Note: the PDK is modified. The flow below ran on ASAP7 with modified .lib files, in which the cells' delays, pin capacitances and power were randomly rescaled. The results are therefore not those of the original ASAP7. The other PDK files (.lef, .gds, wire RC) are unchanged.

[src/rtl/cache_store_buffer.sv]
// cache_store_buffer
// In-order store buffer between the core and the cache controller.
// Writes are queued in a circular FIFO and drained, oldest first, to the
// cache request port. Reads that hit a queued full-word write are answered
// locally from the youngest matching entry. Reads that miss every entry go to
// the cache. Reads that hit a partially masked entry stall until it drains.
//
// Ports:
//   clk, rst                      clock, synchronous active-high reset
//   req_valid/ready/we/addr/
//   req_wdata/wmask               core request (valid/ready handshake)
//   resp_valid/resp_data          read response, one-cycle pulse
//   mem_req_valid/ready/we/addr/
//   mem_req_wdata/wmask           request to cache controller
//   mem_resp_valid/mem_resp_data  cache read data
//   sb_empty/sb_count             buffer occupancy (registered state)
module cache_store_buffer #(
  parameter int DEPTH  = 4,
  parameter int ADDR_W = 32,
  parameter int DATA_W = 32
) (
  input  logic                       clk,
  input  logic                       rst,
  input  logic                       req_valid,
  output logic                       req_ready,
  input  logic                       req_we,
  input  logic [ADDR_W-1:0]          req_addr,
  input  logic [DATA_W-1:0]          req_wdata,
  input  logic [DATA_W/8-1:0]        req_wmask,
  output logic                       resp_valid,
  output logic [DATA_W-1:0]          resp_data,
  output logic                       mem_req_valid,
  input  logic                       mem_req_ready,
  output logic                       mem_req_we,
  output logic [ADDR_W-1:0]          mem_req_addr,
  output logic [DATA_W-1:0]          mem_req_wdata,
  output logic [DATA_W/8-1:0]        mem_req_wmask,
  input  logic                       mem_resp_valid,
  input  logic [DATA_W-1:0]          mem_resp_data,
  output logic                       sb_empty,
  output logic [$clog2(DEPTH):0]     sb_count
);

  localparam int MASK_W = DATA_W / 8;
  localparam int PTR_W  = $clog2(DEPTH);
  localparam int CNT_W  = PTR_W + 1;
  localparam logic [CNT_W-1:0] CNT_FULL = CNT_W'(DEPTH);
  localparam logic [PTR_W-1:0] PTR_ONE  = PTR_W'(1);

  typedef enum logic [1:0] {
    IDLE     = 2'd0,
    RD_ISSUE = 2'd1,
    RD_WAIT  = 2'd2
  } state_t;

  state_t              state_r, state_next_s;
  logic [ADDR_W-1:0]   addr_r [DEPTH];
  logic [DATA_W-1:0]   data_r [DEPTH];
  logic [MASK_W-1:0]   mask_r [DEPTH];
  logic [PTR_W-1:0]    head_r, tail_r;
  logic [CNT_W-1:0]    count_r;
  logic                drain_pending_r;
  logic [ADDR_W-1:0]   rd_addr_r;
  logic                resp_valid_r;
  logic [DATA_W-1:0]   resp_data_r;

  logic                hit_s;
  logic [PTR_W-1:0]    hit_idx_s;
  logic                req_ready_s;
  logic                mem_req_valid_s, mem_req_we_s;
  logic [ADDR_W-1:0]   mem_req_addr_s;
  logic [DATA_W-1:0]   mem_req_wdata_s;
  logic [MASK_W-1:0]   mem_req_wmask_s;
  logic                push_s, pop_s, fwd_s, rd_start_s;

  function automatic logic is_full_mask(input logic [MASK_W-1:0] m);
    return &m;
  endfunction

  // Youngest-match lookup: scan oldest to youngest so later matches win.
  always_comb begin
    hit_s     = 1'b0;
    hit_idx_s = '0;
    for (int i = 0; i < DEPTH; i++) begin
      logic             match_v;
      logic [PTR_W-1:0] idx_v;
      idx_v     = head_r + PTR_W'(i);
      match_v   = (CNT_W'(i) < count_r) && (addr_r[idx_v] == req_addr);
      hit_s     = hit_s | match_v;
      hit_idx_s = match_v ? idx_v : hit_idx_s;
    end
  end

  // Next state, upstream ready and cache request mux.
  always_comb begin
    state_next_s    = state_r;
    req_ready_s     = 1'b0;
    mem_req_valid_s = 1'b0;
    mem_req_we_s    = 1'b0;
    mem_req_addr_s  = '0;
    mem_req_wdata_s = '0;
    mem_req_wmask_s = '0;
    case (state_r)
      IDLE: begin
        if (req_we) begin
          req_ready_s = (count_r < CNT_FULL);
        end else begin
          req_ready_s = !(hit_s && !is_full_mask(mask_r[hit_idx_s]));
        end
        if (count_r != '0) begin
          mem_req_valid_s = 1'b1;
          mem_req_we_s    = 1'b1;
          mem_req_addr_s  = addr_r[head_r];
          mem_req_wdata_s = data_r[head_r];
          mem_req_wmask_s = mask_r[head_r];
        end else begin
          mem_req_valid_s = 1'b0;
        end
        if (req_valid && req_ready_s && !req_we && !hit_s) begin
          state_next_s = RD_ISSUE;
        end else begin
          state_next_s = IDLE;
        end
      end
      RD_ISSUE: begin
        // A drain beat already offered is finished before the read goes out.
        if (drain_pending_r) begin
          mem_req_valid_s = 1'b1;
          mem_req_we_s    = 1'b1;
          mem_req_addr_s  = addr_r[head_r];
          mem_req_wdata_s = data_r[head_r];
          mem_req_wmask_s = mask_r[head_r];
          state_next_s    = RD_ISSUE;
        end else begin
          mem_req_valid_s = 1'b1;
          mem_req_addr_s  = rd_addr_r;
          if (mem_req_ready) begin
            state_next_s = RD_WAIT;
          end else begin
            state_next_s = RD_ISSUE;
          end
        end
      end
      RD_WAIT: begin
        if (mem_resp_valid) begin
          state_next_s = IDLE;
        end else begin
          state_next_s = RD_WAIT;
        end
      end
      default: begin
        state_next_s = IDLE;
      end
    endcase
  end

  assign push_s     = req_valid && req_ready_s && req_we;
  assign fwd_s      = req_valid && req_ready_s && !req_we && hit_s;
  assign rd_start_s = req_valid && req_ready_s && !req_we && !hit_s;
  assign pop_s      = mem_req_valid_s && mem_req_ready && mem_req_we_s;

  // FSM state, stalled-drain flag and the captured read address.
  always_ff @(posedge clk) begin
    if (rst) begin
      state_r         <= IDLE;
      drain_pending_r <= 1'b0;
      rd_addr_r       <= '0;
    end else begin
      state_r         <= state_next_s;
      drain_pending_r <= mem_req_valid_s && mem_req_we_s && !mem_req_ready;
      if (rd_start_s) begin
        rd_addr_r <= req_addr;
      end else begin
        rd_addr_r <= rd_addr_r;
      end
    end
  end

  // FIFO storage, pointers and occupancy.
  always_ff @(posedge clk) begin
    if (rst) begin
      head_r  <= '0;
      tail_r  <= '0;
      count_r <= '0;
      for (int i = 0; i < DEPTH; i++) begin
        addr_r[i] <= '0;
        data_r[i] <= '0;
        mask_r[i] <= '0;
      end
    end else begin
      if (push_s) begin
        addr_r[tail_r] <= req_addr;
        data_r[tail_r] <= req_wdata;
        mask_r[tail_r] <= req_wmask;
        tail_r         <= tail_r + PTR_ONE;
      end
      if (pop_s) begin
        head_r <= head_r + PTR_ONE;
      end
      count_r <= count_r + CNT_W'(push_s) - CNT_W'(pop_s);
    end
  end

  // Read response register: forwarded data or cache data, one-cycle pulse.
  always_ff @(posedge clk) begin
    if (rst) begin
      resp_valid_r <= 1'b0;
      resp_data_r  <= '0;
    end else if (fwd_s) begin
      resp_valid_r <= 1'b1;
      resp_data_r  <= data_r[hit_idx_s];
    end else if ((state_r == RD_WAIT) && mem_resp_valid) begin
      resp_valid_r <= 1'b1;
      resp_data_r  <= mem_resp_data;
    end else begin
      resp_valid_r <= 1'b0;
    end
  end

  assign req_ready     = req_ready_s;
  assign resp_valid    = resp_valid_r;
  assign resp_data     = resp_data_r;
  assign mem_req_valid = mem_req_valid_s;
  assign mem_req_we    = mem_req_we_s;
  assign mem_req_addr  = mem_req_addr_s;
  assign mem_req_wdata = mem_req_wdata_s;
  assign mem_req_wmask = mem_req_wmask_s;
  assign sb_empty      = (count_r == '0);
  assign sb_count      = count_r;

endmodule

[config.mk]
export PLATFORM = asap7
export DESIGN_NAME = cache_store_buffer
export DESIGN_NICKNAME = d
export VERILOG_FILES = /design/src/rtl/cache_store_buffer.sv
export SDC_FILE = /design/constraint.sdc
export NUM_CORES = 1
export LEC_CHECK = 0
export BUFFER_PORTS_ARGS = -buffer_cell BUFx2_ASAP7_75t_R
export CAP_MARGIN = 20
export CORE_MARGIN = 0.5
export CORE_UTILIZATION = 60
export CORNER = TC
export CTS_CLUSTER_DIAMETER = 20
export CTS_CLUSTER_SIZE = 16
export DETAILED_ROUTE_END_ITERATION = 10
export PLACE_DENSITY = 0.82
export SETUP_SLACK_MARGIN = 40.0
export SLEW_MARGIN = 5
export SYNTH_ARGS = -nofsm -noshare
export SYNTH_HDL_FRONTEND = slang
export SYNTH_SLANG_ARGS = --single-unit
export TC_NLDM_LIB_FILES = /design/modified/asap7sc7p5t_AO_RVT_TT_nldm_211120.lib /design/modified/asap7sc7p5t_INVBUF_RVT_TT_nldm_220122.lib /design/modified/asap7sc7p5t_OA_RVT_TT_nldm_211120.lib /design/modified/asap7sc7p5t_SIMPLE_RVT_TT_nldm_211120.lib /design/modified/asap7sc7p5t_SEQ_RVT_TT_nldm_220123.lib
[constraint.sdc]
# times in ps, capacitances in fF
create_clock -name clk -period 1110 [get_ports clk]
set_clock_uncertainty 15 [all_clocks]
set_input_delay 111 -clock clk [delete_from_list [all_inputs] [get_ports clk]]
set_output_delay 111 -clock clk [all_outputs]
set_load 3 [all_outputs]
[asap7_excerpts/config.mk]
# Excerpt of asap7/config.mk
# A value set with ?= is a default, which the design's own settings replace.
export DONT_USE_CELLS          = *x1p*_ASAP7* *xp*_ASAP7*
export DONT_USE_CELLS          += SDF* ICG*
export PLACE_DENSITY ?= 0.60
export MIN_ROUTING_LAYER       ?= M2
export MIN_CLK_ROUTING_LAYER   ?= M4
export MAX_ROUTING_LAYER       ?= M7
[asap7_excerpts/tech.lef]
# Excerpt of asap7/lef/asap7_tech_1x_201209.lef
LAYER M2
  TYPE ROUTING ;
  DIRECTION HORIZONTAL ;
  WIDTH 0.018 ;
  PITCH 0.045 0.036 ;
END M2
LAYER M3
  TYPE ROUTING ;
  DIRECTION VERTICAL ;
  PITCH 0.036 ;
  WIDTH 0.018 ;
END M3
LAYER M4
  TYPE ROUTING ;
  DIRECTION HORIZONTAL ;
  PITCH 0.048 ;
  WIDTH 0.024 ;
END M4
LAYER M5
  TYPE ROUTING ;
  DIRECTION VERTICAL ;
  PITCH 0.048 ;
  WIDTH 0.024 ;
END M5
LAYER M6
  TYPE ROUTING ;
  DIRECTION HORIZONTAL ;
  PITCH 0.064 ;
  WIDTH 0.032 ;
END M6
LAYER M7
  TYPE ROUTING ;
  DIRECTION VERTICAL ;
  PITCH 0.064 ;
  WIDTH 0.032 ;
  TYPE ROUTING ;
  DIRECTION VERTICAL ;
END M7
# Excerpt of asap7/lef/asap7sc7p5t_28_R_1x_220121a.lef
SITE asap7sc7p5t
  CLASS CORE ;
  SIZE 0.054 BY 0.270 ;
END asap7sc7p5t
[asap7_excerpts/setRC.tcl]
# Excerpt of asap7/setRC.tcl
# kohm/um and fF/um, for estimates until the routed wires are extracted.
set_layer_rc -layer M2 -resistance 4.62311E-02 -capacitance 1.84542E-01
set_layer_rc -layer M3 -resistance 3.63251E-02 -capacitance 1.53955E-01
set_layer_rc -layer M4 -resistance 2.03083E-02 -capacitance 1.89434E-01
set_layer_rc -layer M5 -resistance 1.93005E-02 -capacitance 1.71593E-01
set_layer_rc -layer M6 -resistance 1.18619E-02 -capacitance 1.76146E-01
set_layer_rc -layer M7 -resistance 1.25311E-02 -capacitance 1.47030E-01
set_wire_rc -signal -resistance 3.23151E-02 -capacitance 1.73323E-01
set_wire_rc -clock -resistance 5.13971E-02 -capacitance 1.44549E-01
[asap7_excerpts/modified/cells.lib]
/* Modified .lib (not the original ASAP7 values) */
/* An excerpt, not the whole library; the values are the modified ones that the flow read. Cells:
   for some kinds of gate, the type with the most total area after synthesis (run 1). Some cells of
   the worst setup path after synthesis (run 1) are included. Some of that path's arcs have their
   delay table, with only the index points near the path's slews and loads. Where several tables fit
   an arc's edges, the slowest sets its delay; tables that set no delay on this path are left out.
   The other tables are samples, cut to their first index points. All files have the units and
   conditions of the first. Everything else is left out. */
/* /design/modified/asap7sc7p5t_AO_RVT_TT_nldm_211120.lib (modified) */
library (asap7sc7p5t_AO_RVT_TT_nldm_211120) {
  delay_model : table_lookup;
  capacitive_load_unit (1,ff);
  leakage_power_unit : "1pW";
  time_unit : "1ps";
  voltage_unit : "1V";
  nom_voltage : 0.7;
  lu_table_template (delay_template_7x7_x1) {
    variable_1 : input_net_transition;
    variable_2 : total_output_net_capacitance;
  }
  cell (AO21x1_ASAP7_75t_R) {
    area : 0.08748;
    leakage_power () {
      value : 77.6531;
    }
    pin (Y) {
      direction : output;
      function : "(A1 * A2) + (B)";
      max_capacitance : 46.08;
      timing () {
        related_pin : "B";
        timing_sense : positive_unate;
        timing_type : combinational;
        when : "(!A1 * A2)";
        cell_fall (delay_template_7x7_x1) {
          index_1 ("10, 20");
          index_2 ("0.72, 1.44");
          values ( \
            "23.8231, 27.1187", \
            "26.5868, 29.8605" \
          );
        }
      }
    }
    pin (A1) {
      direction : input;
      capacitance : 0.656109;
    }
    pin (A2) {
      direction : input;
      capacitance : 0.672624;
    }
    pin (B) {
      direction : input;
      capacitance : 0.67347;
    }
  }
}
/* /design/modified/asap7sc7p5t_INVBUF_RVT_TT_nldm_220122.lib (modified) */
library (asap7sc7p5t_INVBUF_RVT_TT_nldm_211120) {
  lu_table_template (delay_template_7x7_x1) {
    variable_1 : input_net_transition;
    variable_2 : total_output_net_capacitance;
  }
  cell (BUFx2_ASAP7_75t_R) {
    area : 0.0729;
    leakage_power () {
      value : 94.1339;
    }
    pin (Y) {
      direction : output;
      function : "A";
      max_capacitance : 92.16;
      timing () {
        related_pin : "A";
        timing_sense : positive_unate;
        timing_type : combinational;
        cell_rise (delay_template_7x7_x1) {
          index_1 ("5, 10");
          index_2 ("1.44, 2.88, 5.76, 11.52");
          values ( \
            "15.2538, 18.2403, 23.6219, 33.9249", \
            "16.855, 19.7787, 25.259, 35.5007" \
          );
        }
      }
    }
    pin (A) {
      direction : input;
      capacitance : 0.566336;
    }
  }
  cell (INVx1_ASAP7_75t_R) {
    area : 0.04374;
    leakage_power () {
      value : 41.9502;
    }
    pin (Y) {
      direction : output;
      function : "!A";
      max_capacitance : 46.08;
      timing () {
        related_pin : "A";
        timing_sense : negative_unate;
        timing_type : combinational;
        cell_fall (delay_template_7x7_x1) {
          index_1 ("20, 40, 80");
          index_2 ("1.44, 2.88, 5.76");
          values ( \
            "7.62335, 10.489, 15.7873", \
            "10.1589, 14.0124, 19.9779", \
            "13.5192, 18.9221, 26.8712" \
          );
        }
      }
    }
    pin (A) {
      direction : input;
      capacitance : 0.502142;
    }
  }
}
/* /design/modified/asap7sc7p5t_OA_RVT_TT_nldm_211120.lib (modified) */
library (asap7sc7p5t_OA_RVT_TT_nldm_211120) {
  lu_table_template (delay_template_7x7_x1) {
    variable_1 : input_net_transition;
    variable_2 : total_output_net_capacitance;
  }
  power_lut_template (power_template_7x7_x1) {
    variable_1 : input_transition_time;
    variable_2 : total_output_net_capacitance;
  }
  cell (OA211x2_ASAP7_75t_R) {
    area : 0.11664;
    leakage_power () {
      value : 152.108;
    }
    pin (Y) {
      direction : output;
      function : "(A1 * B * C) + (A2 * B * C)";
      max_capacitance : 92.16;
      internal_power () {
        related_pin : "C";
        when : "(!A1 * A2 * B)";
        rise_power (power_template_7x7_x1) {
          index_1 ("5, 10, 20");
          index_2 ("1.44, 2.88, 5.76");
          values ( \
            "0.182451, 0.188444, 0.196101", \
            "0.18054, 0.186668, 0.194851", \
            "0.179179, 0.184837, 0.192528" \
          );
        }
      }
    }
    pin (A1) {
      direction : input;
      capacitance : 0.42464;
    }
    pin (A2) {
      direction : input;
      capacitance : 0.44971;
    }
    pin (B) {
      direction : input;
      capacitance : 0.342616;
    }
    pin (C) {
      direction : input;
      capacitance : 0.351875;
    }
  }
  cell (OA22x2_ASAP7_75t_R) {
    area : 0.1458;
    pin (Y) {
      direction : output;
      function : "(A1 * B1) + (A1 * B2) + (A2 * B1) + (A2 * B2)";
      max_capacitance : 92.16;
      timing () {
        related_pin : "B2";
        timing_sense : positive_unate;
        timing_type : combinational;
        when : "(A1 * !A2 * !B1)";
        cell_fall (delay_template_7x7_x1) {
          index_1 ("10, 20");
          index_2 ("1.44, 2.88");
          values ( \
            "18.4389, 20.9065", \
            "20.5722, 23.0345" \
          );
        }
      }
    }
    pin (A1) {
      direction : input;
      capacitance : 0.476094;
    }
    pin (A2) {
      direction : input;
      capacitance : 0.509701;
    }
    pin (B1) {
      direction : input;
      capacitance : 0.435132;
    }
    pin (B2) {
      direction : input;
      capacitance : 0.482553;
    }
  }
}
/* /design/modified/asap7sc7p5t_SIMPLE_RVT_TT_nldm_211120.lib (modified) */
library (asap7sc7p5t_SIMPLE_RVT_TT_nldm_211120) {
  lu_table_template (delay_template_7x7_x1) {
    variable_1 : input_net_transition;
    variable_2 : total_output_net_capacitance;
  }
  power_lut_template (power_template_7x7_x1) {
    variable_1 : input_transition_time;
    variable_2 : total_output_net_capacitance;
  }
  cell (AND2x2_ASAP7_75t_R) {
    area : 0.08748;
    leakage_power () {
      value : 124.322;
    }
    pin (Y) {
      direction : output;
      function : "(A * B)";
      max_capacitance : 92.16;
      timing () {
        related_pin : "B";
        timing_sense : positive_unate;
        timing_type : combinational;
        cell_fall (delay_template_7x7_x1) {
          index_1 ("5, 10, 20");
          index_2 ("1.44, 2.88");
          values ( \
            "13.1152, 15.2504", \
            "14.2816, 16.4286", \
            "16.817, 18.9501" \
          );
        }
      }
    }
    pin (A) {
      direction : input;
      capacitance : 0.478493;
    }
    pin (B) {
      direction : input;
      capacitance : 0.521059;
    }
  }
  cell (FAx1_ASAP7_75t_R) {
    area : 0.20412;
    leakage_power () {
      value : 201.58;
    }
    pin (CON) {
      direction : output;
      function : "(!A * !B) + (!A * !CI) + (!B * !CI)";
      max_capacitance : 46.08;
      timing () {
        related_pin : "A";
        timing_sense : negative_unate;
        timing_type : combinational;
        cell_rise (delay_template_7x7_x1) {
          index_1 ("5, 10");
          index_2 ("0.72, 1.44");
          values ( \
            "13.0176, 16.8363", \
            "14.102, 17.9571" \
          );
        }
      }
    }
    pin (SN) {
      direction : output;
      function : "(A * B * !CI) + (A * !B * CI) + (!A * B * CI) + (!A * !B * !CI)";
      max_capacitance : 46.08;
    }
    pin (A) {
      direction : input;
      capacitance : 2.13754;
    }
    pin (B) {
      direction : input;
      capacitance : 2.33615;
    }
    pin (CI) {
      direction : input;
      capacitance : 1.74852;
    }
  }
  cell (NAND2x1_ASAP7_75t_R) {
    area : 0.08748;
    leakage_power () {
      value : 88.4984;
    }
    pin (Y) {
      direction : output;
      function : "(!A) + (!B)";
      max_capacitance : 46.08;
      timing () {
        related_pin : "A";
        timing_sense : negative_unate;
        timing_type : combinational;
        cell_rise (delay_template_7x7_x1) {
          index_1 ("5, 10, 20");
          index_2 ("0.72, 1.44");
          values ( \
            "9.44316, 12.1406", \
            "11.0042, 13.7901", \
            "14.3331, 17.0666" \
          );
        }
      }
      internal_power () {
        related_pin : "B";
        rise_power (power_template_7x7_x1) {
          index_1 ("5, 10, 20");
          index_2 ("0.72, 1.44, 2.88");
          values ( \
            "0.20359, 0.211688, 0.218248", \
            "0.19558, 0.201926, 0.209265", \
            "0.187657, 0.192485, 0.199798" \
          );
        }
      }
    }
    pin (A) {
      direction : input;
      capacitance : 1.15851;
    }
    pin (B) {
      direction : input;
      capacitance : 1.15869;
    }
  }
  cell (NOR2x1_ASAP7_75t_R) {
    area : 0.08748;
    leakage_power () {
      value : 37.7489;
    }
    pin (Y) {
      direction : output;
      function : "(!A * !B)";
      max_capacitance : 46.08;
      timing () {
        related_pin : "B";
        timing_sense : negative_unate;
        timing_type : combinational;
        cell_rise (delay_template_7x7_x1) {
          index_1 ("10, 20, 40");
          index_2 ("2.88, 5.76");
          values ( \
            "11.7583, 18.949", \
            "13.8387, 21.0539", \
            "17.8308, 25.2463" \
          );
        }
      }
    }
    pin (A) {
      direction : input;
      capacitance : 0.851156;
    }
    pin (B) {
      direction : input;
      capacitance : 0.864603;
    }
  }
  cell (OR3x1_ASAP7_75t_R) {
    area : 0.08748;
    leakage_power () {
      value : 48.4054;
    }
    pin (Y) {
      direction : output;
      function : "(A) + (B) + (C)";
      max_capacitance : 46.08;
    }
    pin (A) {
      direction : input;
      capacitance : 0.597424;
    }
    pin (B) {
      direction : input;
      capacitance : 0.558593;
    }
    pin (C) {
      direction : input;
      capacitance : 0.558881;
    }
  }
  cell (OR5x1_ASAP7_75t_R) {
    area : 0.11664;
    pin (Y) {
      direction : output;
      function : "(A) + (B) + (C) + (D) + (E)";
      max_capacitance : 46.08;
      timing () {
        related_pin : "E";
        timing_sense : positive_unate;
        timing_type : combinational;
        cell_fall (delay_template_7x7_x1) {
          index_1 ("10, 20");
          index_2 ("0.72, 1.44, 2.88");
          values ( \
            "48.8566, 53.6036, 61.2537", \
            "50.8355, 55.5879, 63.2318" \
          );
        }
      }
    }
    pin (A) {
      direction : input;
      capacitance : 0.521828;
    }
    pin (B) {
      direction : input;
      capacitance : 0.474364;
    }
    pin (C) {
      direction : input;
      capacitance : 0.472686;
    }
    pin (D) {
      direction : input;
      capacitance : 0.473322;
    }
    pin (E) {
      direction : input;
      capacitance : 0.511003;
    }
  }
  cell (XNOR2x2_ASAP7_75t_R) {
    area : 0.16038;
    leakage_power () {
      value : 108.807;
    }
    pin (Y) {
      direction : output;
      function : "(A * B) + (!A * !B)";
      max_capacitance : 92.16;
      timing () {
        related_pin : "A";
        timing_sense : positive_unate;
        timing_type : combinational;
        when : "B";
        cell_rise (delay_template_7x7_x1) {
          index_1 ("5, 10, 20");
          index_2 ("1.44, 2.88, 5.76");
          values ( \
            "12.5127, 14.6244, 18.2508", \
            "13.1724, 15.2839, 18.911", \
            "14.457, 16.5614, 20.1751" \
          );
        }
      }
    }
    pin (A) {
      direction : input;
      capacitance : 0.953202;
    }
    pin (B) {
      direction : input;
      capacitance : 0.921541;
    }
  }
}
/* /design/modified/asap7sc7p5t_SEQ_RVT_TT_nldm_220123.lib (modified) */
library (asap7sc7p5t_SEQ_RVT_TT_nldm_220123) {
  lu_table_template (delay_template_7x7) {
    variable_1 : input_net_transition;
    variable_2 : total_output_net_capacitance;
  }
  power_lut_template (passive_power_template_7x1) {
    variable_1 : input_transition_time;
  }
  cell (DFFHQNx1_ASAP7_75t_R) {
    area : 0.2916;
    leakage_power () {
      value : 137.842;
    }
    pin (QN) {
      direction : output;
      function : "IQN";
      max_capacitance : 46.08;
      timing () {
        related_pin : "CLK";
        timing_sense : non_unate;
        timing_type : rising_edge;
        cell_rise (delay_template_7x7) {
          index_1 ("5, 10");
          index_2 ("0.72, 1.44");
          values ( \
            "50.6364, 55.8992", \
            "52.5002, 57.7689" \
          );
        }
      }
    }
    pin (CLK) {
      direction : input;
      capacitance : 0.488978;
      internal_power () {
        when : "(!D * !QN)";
        fall_power (passive_power_template_7x1) {
          index_1 ("5, 10");
          values ( \
            "0.395948, 0.393579" \
          );
        }
      }
    }
    pin (D) {
      direction : input;
      capacitance : 0.575587;
    }
    ff (IQN,IQNN) {
      clocked_on : "CLK";
      next_state : "!D";
    }
  }
}
Results with the modified .lib:
* Use of the excerpt's cells after synthesis (run 1)
** Instances and area
- DFFHQNx1 :: number 349, total area 101.768 um2
- OA211x2 :: number 324, total area 37.791 um2
- NAND2x1 :: number 292, total area 25.544 um2
- BUFx2 :: number 279, total area 20.339 um2
- AO21x1 :: number 170, total area 14.872 um2
- INVx1 :: number 296, total area 12.947 um2
- XNOR2x2 :: number 61, total area 9.783 um2
- NOR2x1 :: number 82, total area 7.173 um2
- OR3x1 :: number 44, total area 3.849 um2
- AND2x2 :: number 36, total area 3.149 um2
- OA22x2 :: number 13, total area 1.895 um2
- OR5x1 :: number 10, total area 1.166 um2
- FAx1 :: number 1, total area 0.204 um2
- other types (28) :: number 875, total area 102.002 um2
- all cells :: number 2832, total area 342.484 um2

* Worst setup path after synthesis (run 1), arc by arc
Ideal clock, no wire load.
** Launch
- Kind :: input -> output
- Arrival at the input port :: 111.0 ps
** Arcs
- BUFx2 :: timing arc A->Y, transitions rise->rise, input transition 0.0 ps, fanout 9, load 5.62 fF, arc delay 21.7 ps
- INVx1 :: timing arc A->Y, transitions rise->fall, input transition 25.2 ps, fanout 6, load 3.55 fF, arc delay 12.7 ps
- AND2x2 :: timing arc B->Y, transitions fall->fall, input transition 16.1 ps, fanout 1, load 0.47 fF, arc delay 14.4 ps
- AO32x1 :: timing arc B2->Y, transitions fall->fall, input transition 4.8 ps, fanout 1, load 0.55 fF, arc delay 30.0 ps
- OR4x1 :: timing arc C->Y, transitions fall->fall, input transition 11.8 ps, fanout 2, load 1.04 fF, arc delay 41.2 ps
- OR5x1 :: timing arc A->Y, transitions fall->fall, input transition 17.2 ps, fanout 2, load 1.61 fF, arc delay 46.7 ps
- OR3x1 :: timing arc C->Y, transitions fall->fall, input transition 23.9 ps, fanout 2, load 0.93 fF, arc delay 34.6 ps
- OA22x2 :: timing arc B2->Y, transitions fall->fall, input transition 14.3 ps, fanout 2, load 1.73 fF, arc delay 19.9 ps
- AO31x2 :: timing arc A3->Y, transitions fall->fall, input transition 8.7 ps, fanout 3, load 2.58 fF, arc delay 25.6 ps
- AO21x1 :: timing arc B->Y, transitions fall->fall, input transition 14.0 ps, fanout 2, load 1.08 fF, arc delay 26.6 ps
- OR5x1 :: timing arc E->Y, transitions fall->fall, input transition 13.5 ps, fanout 2, load 2.11 fF, arc delay 57.8 ps
- AO32x1 :: timing arc A1->Y, transitions fall->fall, input transition 27.7 ps, fanout 3, load 1.77 fF, arc delay 39.8 ps
- NOR2x1 :: timing arc B->Y, transitions fall->rise, input transition 20.2 ps, fanout 1, load 3.00 fF, arc delay 14.2 ps
** At the end point
- Data arrival time :: 496.1 ps
- Data required time :: 984.0 ps
- Setup slack :: 487.9 ps

Results with the modified .lib:
==> results of run 1 <==
-- worst max-delay path, delay by kind of cell, from the launching register on --
kind	cells	cell delay, ps
compound gates	6	224
simple gates	4	177
flops	1	136
buf+inv	2	77
xor+xnor	1	15
-- per-stage QoR --
stage          std cells  power, uW
6_report            2995       1110
5_1_grt             2995       1140
4_1_cts             2994       1100
3_5_place_dp        2948        828
3_3_place_gp        2946        821
2_1_floorplan       2832        755
-- sequential cells by signal (all words and copies together) (netlist names), named ones only --
signal / flops
rd_addr_r: 32
resp_valid: 1
mask_r: 16
data_r: 128
resp_data: 32
sb_count: 3
state_r: 2
drain_pending_r: 1
head_r: 2
tail_r: 2
addr_r: 128
-- kinds of logic (layout without fill, tap and decap cells) --
kind of cell / Yosys count / after routing / share of synthesized area [%]
buf+inv: 597 / 584 / 10.5
xor+xnor: 64 / 64 / 3.00
fa+ha+maj: 1 / 1 / 0.0596
flops: 349 / 349 / 29.7
compound gates: 1265 / 1265 / 41.9
simple gates: 556 / 556 / 14.8
-- final timing paths --
| check | end | from | cells after the start | slack, ps |
|---|---|---|---|---|
| max | req_ready | head_r[0]$_SDFFE_PP0P_ | 13 | 195 |
| min reg2reg | data_r[2][14]$_SDFFCE_PN0P_ | data_r[2][14]$_SDFFCE_PN0P_ | 2 | 44 |
| min | data_r[1][14]$_SDFFCE_PN0P_ | req_wdata[14] | 2 | 20 |
| max reg2reg | resp_data[4]$_SDFFE_PP0P_ | head_r[0]$_SDFFE_PP0P_ | 13 | 256 |
-- metal layers --
layer	GRT usage (%)	vias up	routed length (um)
M1	-	9942	-
M2	34.8	14738	2680
M3	34.8	2211	4330
M4	3.31	328	1120
M5	4.90	2	431
M6	0	0	3
M7	0	-	0
-- layout by cell type (no fill, tap or decap), drive strengths merged, types with 8 or more instances in the layout --
cell    synthesis  layout
AO21          170     170
NOR3           10      10
AO22           74      74
NAND2         292     292
INV           297     317
OA211         324     324
OR4            17      17
NOR2           82      82
OR2            18      18
BUF           300     266
AND3           13      13
OA22           13      13
OAI21         249     249
AO222          32      32
AND4           22      22
AND2           36      36
AOI21          21      21
OR5            10      10
DFFHQN        349     349
XNOR2          61      61
OA21          317     317
AO211           8       8
AO32           27      27
OA33            9       9
OR3            44      44
-- final cells by class --
class / instances / area [um2] / area share (%)
Tap cell: 176 / 5.13 / 1.45
Inverter: 297 / 13.0 / 3.68
Clock buffer: 25 / 7.58 / 2.15
Clock inverter: 21 / 1.46 / 0.413
Sequential cell: 349 / 102 / 28.8
Timing Repair Buffer: 241 / 19.4 / 5.50
Multi-Input combinational cell: 1886 / 205 / 58.0
-- report_power, final --
| part | switching (uW) | internal, uW | total (uW) |
|---|---|---|---|
| registers | 35.1 | 281 | 316 |
| clock network | 143 | 134 | 277 |
| logic | 276 | 238 | 515 |
==> key figures, run 1 <==
Status
  • Status: finished clean

Timing
  • Max Fclk: about 1100 MHz
  • RSZ-0062 raised after global routing: false
  • Final hold vios: 0
  • Final Max Slew Viols: 0
  • Final WS setup: 195 ps
  • Final setup viols: 0
  • Max_slew headroom: under 10%
  • Tcrit/Tclk final: 82.4%
  • Crit path time final: 915 ps
  • Actual slew at the worst max-slew pin: between 200 and 300 ps
  • Hold Slack: 19.7 ps
  • Setup_tns: 0 ps

Die
  • Core area: 566 um2
  • I/O Pins: 214
  • Rows: 88
  • Die X: 24.9 um
  • Die area: 620 um2
  • Starting Density: 60.5%
  • Die Span Y: 24.9 um

Clock tree
  • CTS tree: built
  • Worst-path clk slew: 17 ps
  • Clock buffer count from CTS: 25
  • H-tree depth: 1
  • CTS Sinks: 349
  • Hold Buf Count CTS: 0
  • Worst skew pair latency: 92 ps
  • Root Driver: BUFx8
  • CTS resizes: 0
  • Bufs on Longest Clock Path: 3
  • Post-CTS Setup Bufs: 0

Synth
  • Sequential share of the synthesized area: 29.7%
  • List of most frequent post-synthesis cells: DFFHQNx1 (349), OA211x2 (324), OA21x2 (317)
  • Post-Syn Nets: 2939
  • Most common cell in the synthesized netlist: DFFHQNx1
  • Top FF cell, synth: DFFHQNx1
  • Yosys warnings: 1
  • Mapped Area: 342 um2
  • Async SR Flop Fraction: 0%
  • Synth top area share: 29.7%
  • Cells after synthesis: 2832
  • Synth top area cells: DFFHQNx1 (30%), OA211x2 (11%), OA21x2 (9.4%)
  • Syn_area_per_cell: around 0.12 um2
  • Flop and latch count out of synthesis: 349
  • Synth cell types: roughly 40
  • Yosys top cell by area: DFFHQNx1

GRT
  • GRT Util Overall: between 15 and 20%
  • Vias in the first global route: 23718
  • Largest net degree at the start of global routing: between 100 and 150
  • Gr ovfl total: 0
  • First-pass GRT wire length: around 13000 um

Worst setup path
  • Delay of the slowest cell on the worst path: 136 ps
  • CP Max Fanout: 79
  • Crit path DAT: 789 ps
  • Slowest-stage cell, CP: DFFHQNx3
  • CP Cell Sequence: BUFx6f -> AO21x1 -> AO21x1 -> XNOR2x2 -> OR4x1 -> OR5x1 -> OA211x2 -> AO221x1 -> AO21x2 -> OR5x1 -> AO32x1 -> NOR2x1 -> BUFx2
  • Req. time, crit path: 984 ps
  • Worst setup EP type: output pin
  • Startpoint Class: flop
  • Crit Path Category: flop to output pin

Route
  • Antenna Violating Nets Remaining: 0
  • Vias per cell: 9.09
  • DRT iter0 DRCs: approximately 700
  • DRT Wirelength: 8560 um
  • Wire per inst: between 2 and 3 um
  • Via count: 27221
  • Pre-antenna DRT Iters: 5
  • Residual DRC: 0

Final layout
  • # nets final: 2907
  • Final cell utilization of the core: 62.4%
  • Fillers: 2856
  • Share of layout cells above drive strength 1: approximately 39%
  • Diodes inserted: 0
  • Final instance area: 353 um2
  • Area delta synth->final: 3.12%

Hold path
  • Hold WC Path Type: primary input to flop

Placement
  • Pre-CTS WS: approximately 300 ps
  • Routability cong.: 0.617
  • # port buffers: 213
  • Post-placement cell area: 344 um2
  • Hpwl dp: between 5000 and 6000 um

Power and ir drop
  • Lkg Pwr: 0.274 uW
  • Power per cell area: about 3100 nW/um2
  • Max VDD drop: approximately 0.0015 V

Run
  • Max-cap violation count: 0
No activity file was read; power rests on OpenSTA's default activity.
==> run 2: changes to the inputs <==
clock period = 850 ps   (was 1110 ps; I/O delays follow)
Results with the modified .lib:
==> run 2 against run 1 <==
Setup slack worse by 180 ps. Die area did not move. Highest routed layer unchanged. Worst hold slack got worse by 17 ps.
==> key figures, run 2 (same netlist as run 1, synthesis figures left out) <==
Die
  • Die area: 620 um2 (unchanged)
  • Die X: 24.9 um (unchanged)
  • Core area: 566 um2 (unchanged)
  • I/O Pins: 214 (unchanged)
  • Starting Density: 60.5% (unchanged)
  • Die Span Y: 24.9 um (unchanged)
  • Rows: 88 (unchanged)

Timing
  • Crit path time final: 834 ps
  • Tcrit/Tclk final: between 90 and 100%
  • Max Fclk: 1200 MHz
  • Max_slew headroom: 22.1% (was 9.98%)
  • Setup_tns: 0 ps (unchanged)
  • Final setup viols: 0 (unchanged)
  • RSZ-0062 raised after global routing: false (unchanged)
  • Final hold vios: 0 (unchanged)
  • Actual slew at the worst max-slew pin: 249 ps (was 288 ps)
  • Final Max Slew Viols: 0 (unchanged)

Worst setup path
  • Crit Path Category: flop to output pin (unchanged)
  • CP Max Fanout: 103 (was 79)
  • Startpoint Class: flop (unchanged)
  • CP Cell Sequence: BUFx10 -> NAND2x1 -> OAI21x1 -> AO32x1 -> OR5x1 -> OR5x1 -> OR3x1 -> OA22x2 -> AO31x2 -> AO21x2 -> OR5x1 -> AO32x1 -> NOR2x1 -> BUFx2 (was BUFx6f -> AO21x1 -> AO21x1 -> XNOR2x2 -> OR4x1 -> OR5x1 -> OA211x2 -> AO221x1 -> AO21x2 -> OR5x1 -> AO32x1 -> NOR2x1 -> BUFx2)
  • Slowest-stage cell, CP: DFFHQNx3 (unchanged)
  • Bufs and invs on worst path: 2 (unchanged)
  • Delay of the slowest cell on the worst path: 89 ps (was 136 ps)
  • Worst setup EP type: output pin (unchanged)
  • Most Frequent Cell on Critical Path: OR5x1
  • Req. time, crit path: 750 ps (was 984 ps)
  • Top delay family on crit path: simple AND/OR/NAND/NOR gates (was compound AO/OA/AOI/OAI gates)
  • Crit path DAT: 734 ps (was 789 ps)

Placement
  • Hpwl dp: 5880 um (was 5820 um)
  • Routability cong.: 0.647 (was 0.617)
  • # port buffers: 213 (unchanged)

Route
  • DRT Wirelength: 8690 um (was 8560 um)
  • Vias per cell: 9.08 (was 9.09)
  • Residual DRC: 0 (unchanged)
  • Pre-antenna DRT Iters: 5 (unchanged)
  • Via count: 27500 (was 27221)
  • Antenna Violating Nets Remaining: 0 (unchanged)
  • Wire per inst: 2.87 um (was 2.86 um)
  • DRT iter0 DRCs: 626 (was 712)
  • M3 routed WL: 4420 um (was 4330 um)
  • WL M4: 1220 um (was 1120 um)
  • M2 wire length: 2690 um (was 2680 um)

Power and ir drop
  • Max VDD drop: 0.00219 V (was 0.00145 V)
  • Power per cell area: 4060 nW/um2 (was 3140 nW/um2)
  • Power Total: 1450 uW (was 1110 uW)
  • Lkg Pwr: 0.277 uW (was 0.274 uW)

Final layout
  • # nets final: 2950 (was 2907)
  • Most frequent cells in the layout: DFFHQNx1 (345), OA211x2 (324), OA21x2 (317) (unchanged)
  • Multi-input gate area: 205 um2 (unchanged)
  • Diodes inserted: 0 (unchanged)
  • Area delta synth->final: 4.10% (was 3.12%)
  • Fillers: 2842 (was 2856)
  • Sequential Area: 102 um2 (unchanged)
  • Biggest regs: addr_r x128, data_r x128 (unchanged)
  • Share of layout cells above drive strength 1: 39.9% (was 38.9%)
  • Most common cell after layout, fill and taps aside: DFFHQNx1 (unchanged)

Clock tree
  • Clock buffer count from CTS: 25 (unchanged)
  • Worst skew pair latency: 92 ps (about the same)
  • H-tree depth: 1 (unchanged)
  • CTS tree: built (unchanged)
  • Worst-path clk slew: 13 ps (was 17 ps)
  • CTS Sinks: 349 (unchanged)
  • Bufs on Longest Clock Path: 3 (unchanged)
  • Root Driver: BUFx8 (unchanged)

GRT
  • First-pass GRT wire length: 12800 um (about the same)
  • Largest net degree at the start of global routing: 134 (was 143)
  • Vias in the first global route: 23929 (was 23718)
  • Gr ovfl total: 0 (unchanged)
  • GRT Util Overall: 16.2% (was 16.1%)

Run
  • Max-cap violation count: 0 (unchanged)

Hold path
  • Hold WC Path Type: primary input to flop (unchanged)

Status
  • Status: finished clean (unchanged)
[run 2: cell count changes in the layout (fill, tap and decap cells not counted), sizes merged]
cell / change
BUF: +43
INV: -8
[run 2: per-layer routing]
| layer | GRT usage, % | part of all wire [%] |
|---|---|---|
| M4 | 3.43 | 14 |
| M6 | 0 | 0.12 |
| M5 | 4.17 | 3.9 |
| M3 | 35.2 | 51 |
| M7 | 0 | 0 |
| M2 | 35.6 | 31 |
[run 2: cell type report]
cell class	instances	area share, %
multi-input combinational	1886	57.4
clock inverter	13	0.270
timing repair buffer	284	6.53
clock buffer	25	2.13
inverter	297	3.65
tap	176	1.44
sequential	349	28.6
[run 2: worst paths after layout]
check,cells past startpoint,slack (ps),startpoint,endpoint
min,2,3,req_wdata[14],data_r[2][14]$_SDFFCE_PN0P_
max reg2reg,14,69,head_r[0]$_SDFFE_PP0P_,resp_data[6]$_SDFFE_PP0P_
min reg2reg,2,44,data_r[2][7]$_SDFFCE_PN0P_,data_r[2][7]$_SDFFCE_PN0P_
max,14,16,head_r[0]$_SDFFE_PP0P_,req_ready
[run 2: what timing repair did]
item	4_1_cts	5_1_grt
endpoints found under the hold margin	79	13
setup buffers	0	1
resized for setup	0	2
hold buffers	29	5
setup endpoints to repair	0	1
[run 2: where the power goes]
part / internal, uW / switching, uW
clock: 173 / 183
combinational: 314 / 374
sequential: 367 / 35.8
[run 2: through the flow]
stage               std cells  hold slack, ps  instance area (um2)  worst slack, ps  util [%]
floorplan                2832            42.6                  342              248         -
global placement         2954            43.5                  344              140      60.8
detailed placement       2954            43.8                  344              135      60.8
CTS                      3021           0.106                  355             59.8      62.7
global route             3030          0.0676                  357             48.8      63.0
finish                   3030            2.57                  357             15.7      63.0
==> run 3: changes to the inputs <==
--- a/constraint.sdc
+++ b/constraint.sdc
@@ -5,2 +5,2 @@
 set_output_delay 85 -clock clk [all_outputs]
-set_load 3 [all_outputs]
+set_load 5 [all_outputs]
Results with the modified .lib:
==> run 3 against run 2 <==
Die area is the same. Critical path type unchanged. Setup slack gained 32 ps. Global-route usage is essentially flat. Sequential cell count is the same. Largest power group unchanged. Power grew 1.7%. First-iteration DRC count grew 22%. The flow now finishes with violations (max-slew violations). Largest cell class unchanged. Sequential share of layout area grew 0.068 points.
==> key figures, run 3 (same netlist as run 1, synthesis figures left out) <==
Status
  • Status: finished with violations (was finished clean)
  • Failing checks: max-slew violations

Die
  • Die Span Y: 24.9 um (unchanged)
  • Die X: 24.9 um (unchanged)
  • Die area: 620 um2 (unchanged)
  • I/O Pins: 214 (unchanged)
  • Starting Density: 60.5% (unchanged)
  • Core area: 566 um2 (unchanged)
  • Rows: 88 (unchanged)

Worst setup path
  • Crit path DAT: 702 ps (was 734 ps)
  • Delay of the slowest cell on the worst path: 106 ps (was 89 ps)
  • CP Cell Sequence: BUFx10 -> AND2x2 -> AO211x2 -> AO21x1 -> AO221x1 -> OR5x1 -> OR3x1 -> OA22x2 -> AO31x2 -> AO21x2 -> OR5x1 -> AO32x1 -> NOR2x1 -> BUFx2 (was BUFx10 -> NAND2x1 -> OAI21x1 -> AO32x1 -> OR5x1 -> OR5x1 -> OR3x1 -> OA22x2 -> AO31x2 -> AO21x2 -> OR5x1 -> AO32x1 -> NOR2x1 -> BUFx2)
  • Req. time, crit path: 750 ps (about the same)
  • Top delay family on crit path: compound AO/OA/AOI/OAI gates (was simple AND/OR/NAND/NOR gates)
  • Startpoint Class: flop (unchanged)
  • Bufs and invs on worst path: 2 (unchanged)
  • Crit Path Category: flop to output pin (unchanged)
  • CP Max Fanout: 72 (was 103)
  • Most Frequent Cell on Critical Path: OR5x1 (unchanged)
  • Slowest-stage cell, CP: DFFHQNx3 (unchanged)
  • Worst setup EP type: output pin (unchanged)

GRT
  • M4 Use GR: 3.44% (was 3.43%)
  • M3 Track Usage GR: 35.5% (was 35.2%)
  • Global routing's busiest layer: M2 (unchanged)
  • First-pass GRT wire length: 12900 um (was 12800 um)
  • GRT Util Overall: 16.2% (about the same)
  • Largest net degree at the start of global routing: 129 (was 134)
  • Gr ovfl total: 0 (unchanged)
  • Vias in the first global route: 23640 (was 23929)
  • Global-route track usage on M2: 35.8% (was 35.6%)

Timing
  • Crit path time final: 802 ps (was 834 ps)
  • Max Fclk: 1250 MHz (was 1200 MHz)
  • Max_slew headroom: -11.8% (was 22.1%)
  • Final setup viols: 0 (unchanged)
  • Final WS setup: 48.1 ps (was 15.7 ps)
  • Tcrit/Tclk final: 94.3% (was 98.1%)
  • Actual slew at the worst max-slew pin: 358 ps (was 249 ps)
  • Final hold vios: 0 (unchanged)
  • Setup_tns: 0 ps (unchanged)
  • Final Max Slew Viols: 50 (was 0)
  • RSZ-0062 raised after global routing: false (unchanged)

Route
  • Via count: 27508 (was 27500)
  • Residual DRC: 0 (unchanged)
  • Antenna Violating Nets Remaining: 0 (unchanged)
  • Vias per cell: 9.09 (was 9.08)
  • Pre-antenna DRT Iters: 4 (was 5)
  • Wire per inst: 2.86 um (was 2.87 um)
  • DRT Wirelength: 8660 um (was 8690 um)
  • DRT iter0 DRCs: 763 (was 626)

Hold path
  • Hold WC Path Type: primary input to flop (unchanged)

Placement
  • Hpwl dp: 5930 um (was 5880 um)
  • Routability cong.: 0.651 (was 0.647)
  • # port buffers: 213 (unchanged)
  • Pre-CTS WS: 135 ps (about the same)

Clock tree
  • CTS Sinks: 349 (unchanged)
  • Worst-path clk slew: 14 ps (was 13 ps)
  • CTS resizes: 0 (unchanged)
  • Clock buffer count from CTS: 25 (unchanged)
  • Worst skew pair latency: 90 ps (was 92 ps)
  • CTS tree: built (unchanged)
  • Root Driver: BUFx8 (unchanged)
  • Bufs on Longest Clock Path: 3 (unchanged)
  • H-tree depth: 1 (unchanged)

Power and ir drop
  • Max VDD drop: 0.00242 V (was 0.00219 V)
  • Power Total: 1470 uW (was 1450 uW)
  • Lkg Pwr: 0.275 uW (was 0.277 uW)
  • Power per cell area: 4140 nW/um2 (was 4060 nW/um2)

Final layout
  • Most frequent cells in the layout: DFFHQNx1 (345), OA211x2 (324), OA21x2 (317) (unchanged)
  • Share of layout cells above drive strength 1: 40.0% (was 39.9%)
  • # nets final: 2950 (unchanged)
  • Diodes inserted: 0 (unchanged)
  • Most common cell after layout, fill and taps aside: DFFHQNx1 (unchanged)
  • Biggest regs: addr_r x128, data_r x128 (unchanged)
  • Area delta synth->final: 3.85% (was 4.10%)

Run
  • Max-cap violation count: 0 (unchanged)
-- run 3: changes by cell type in the layout (fill, tap and decap cells not counted), sizes merged --
cell	change
INV	-4
-- run 3: final timing paths --
| check | startpoint | to | slack (ps) | depth (start not counted) |
|---|---|---|---|---|
| worst max-delay path | head_r[0]$_SDFFE_PP0P_ | req_ready | 48 | 14 |
| worst min-delay path | req_addr[20] | addr_r[2][20]$_SDFFCE_PN0P_ | 4 | 2 |
| worst max register to register | head_r[0]$_SDFFE_PP0P_ | resp_data[5]$_SDFFE_PP0P_ | 108 | 14 |
| worst min register to register | addr_r[2][15]$_SDFFCE_PN0P_ | addr_r[2][15]$_SDFFCE_PN0P_ | 44 | 2 |
-- run 3: layout make-up --
type | instances | area [um2]
Clock inverter | 9 | 0.933
Fill cell | 2833 | 210
Inverter | 297 | 13.0
Sequential cell | 349 | 102
Clock buffer | 25 | 7.58
Tap cell | 176 | 5.13
Multi-Input combinational cell | 1886 | 205
Timing Repair Buffer | 284 | 22.5
-- run 3: routing by layer --
metal | wire (um) | vias up
M1 | - | 10016
M5 | 349 | 2
M2 | 2730 | 14857
M6 | 10 | 0
M3 | 4430 | 2324
M4 | 1150 | 309
M7 | 0 | -
-- run 3: repair_timing --
action                                  in CTS  in global routing
hold buffers                                34                  2
endpoints found under the setup margin       0                  1
setup buffers                                0                  1
endpoints found under the hold margin       99                  6
-- run 3: through the flow --
step / hold slack [ps] / instances / util, % / area, um2
after floorplan: 42.6 / 2832 / - / 342
after global placement: 43.5 / 2953 / 60.8 / 344
after CTS: 0.215 / 3023 / 62.8 / 355
after global routing: 0.518 / 3026 / 62.9 / 356
final: 3.91 / 3026 / 62.9 / 356
after detailed placement: 43.9 / 2955 / 60.9 / 344
-- run 3: report_power, final --
group	internal [uW]	switching [uW]
Combinational	315	394
Sequential	367	36.3
Clock	174	185
Total	855	616
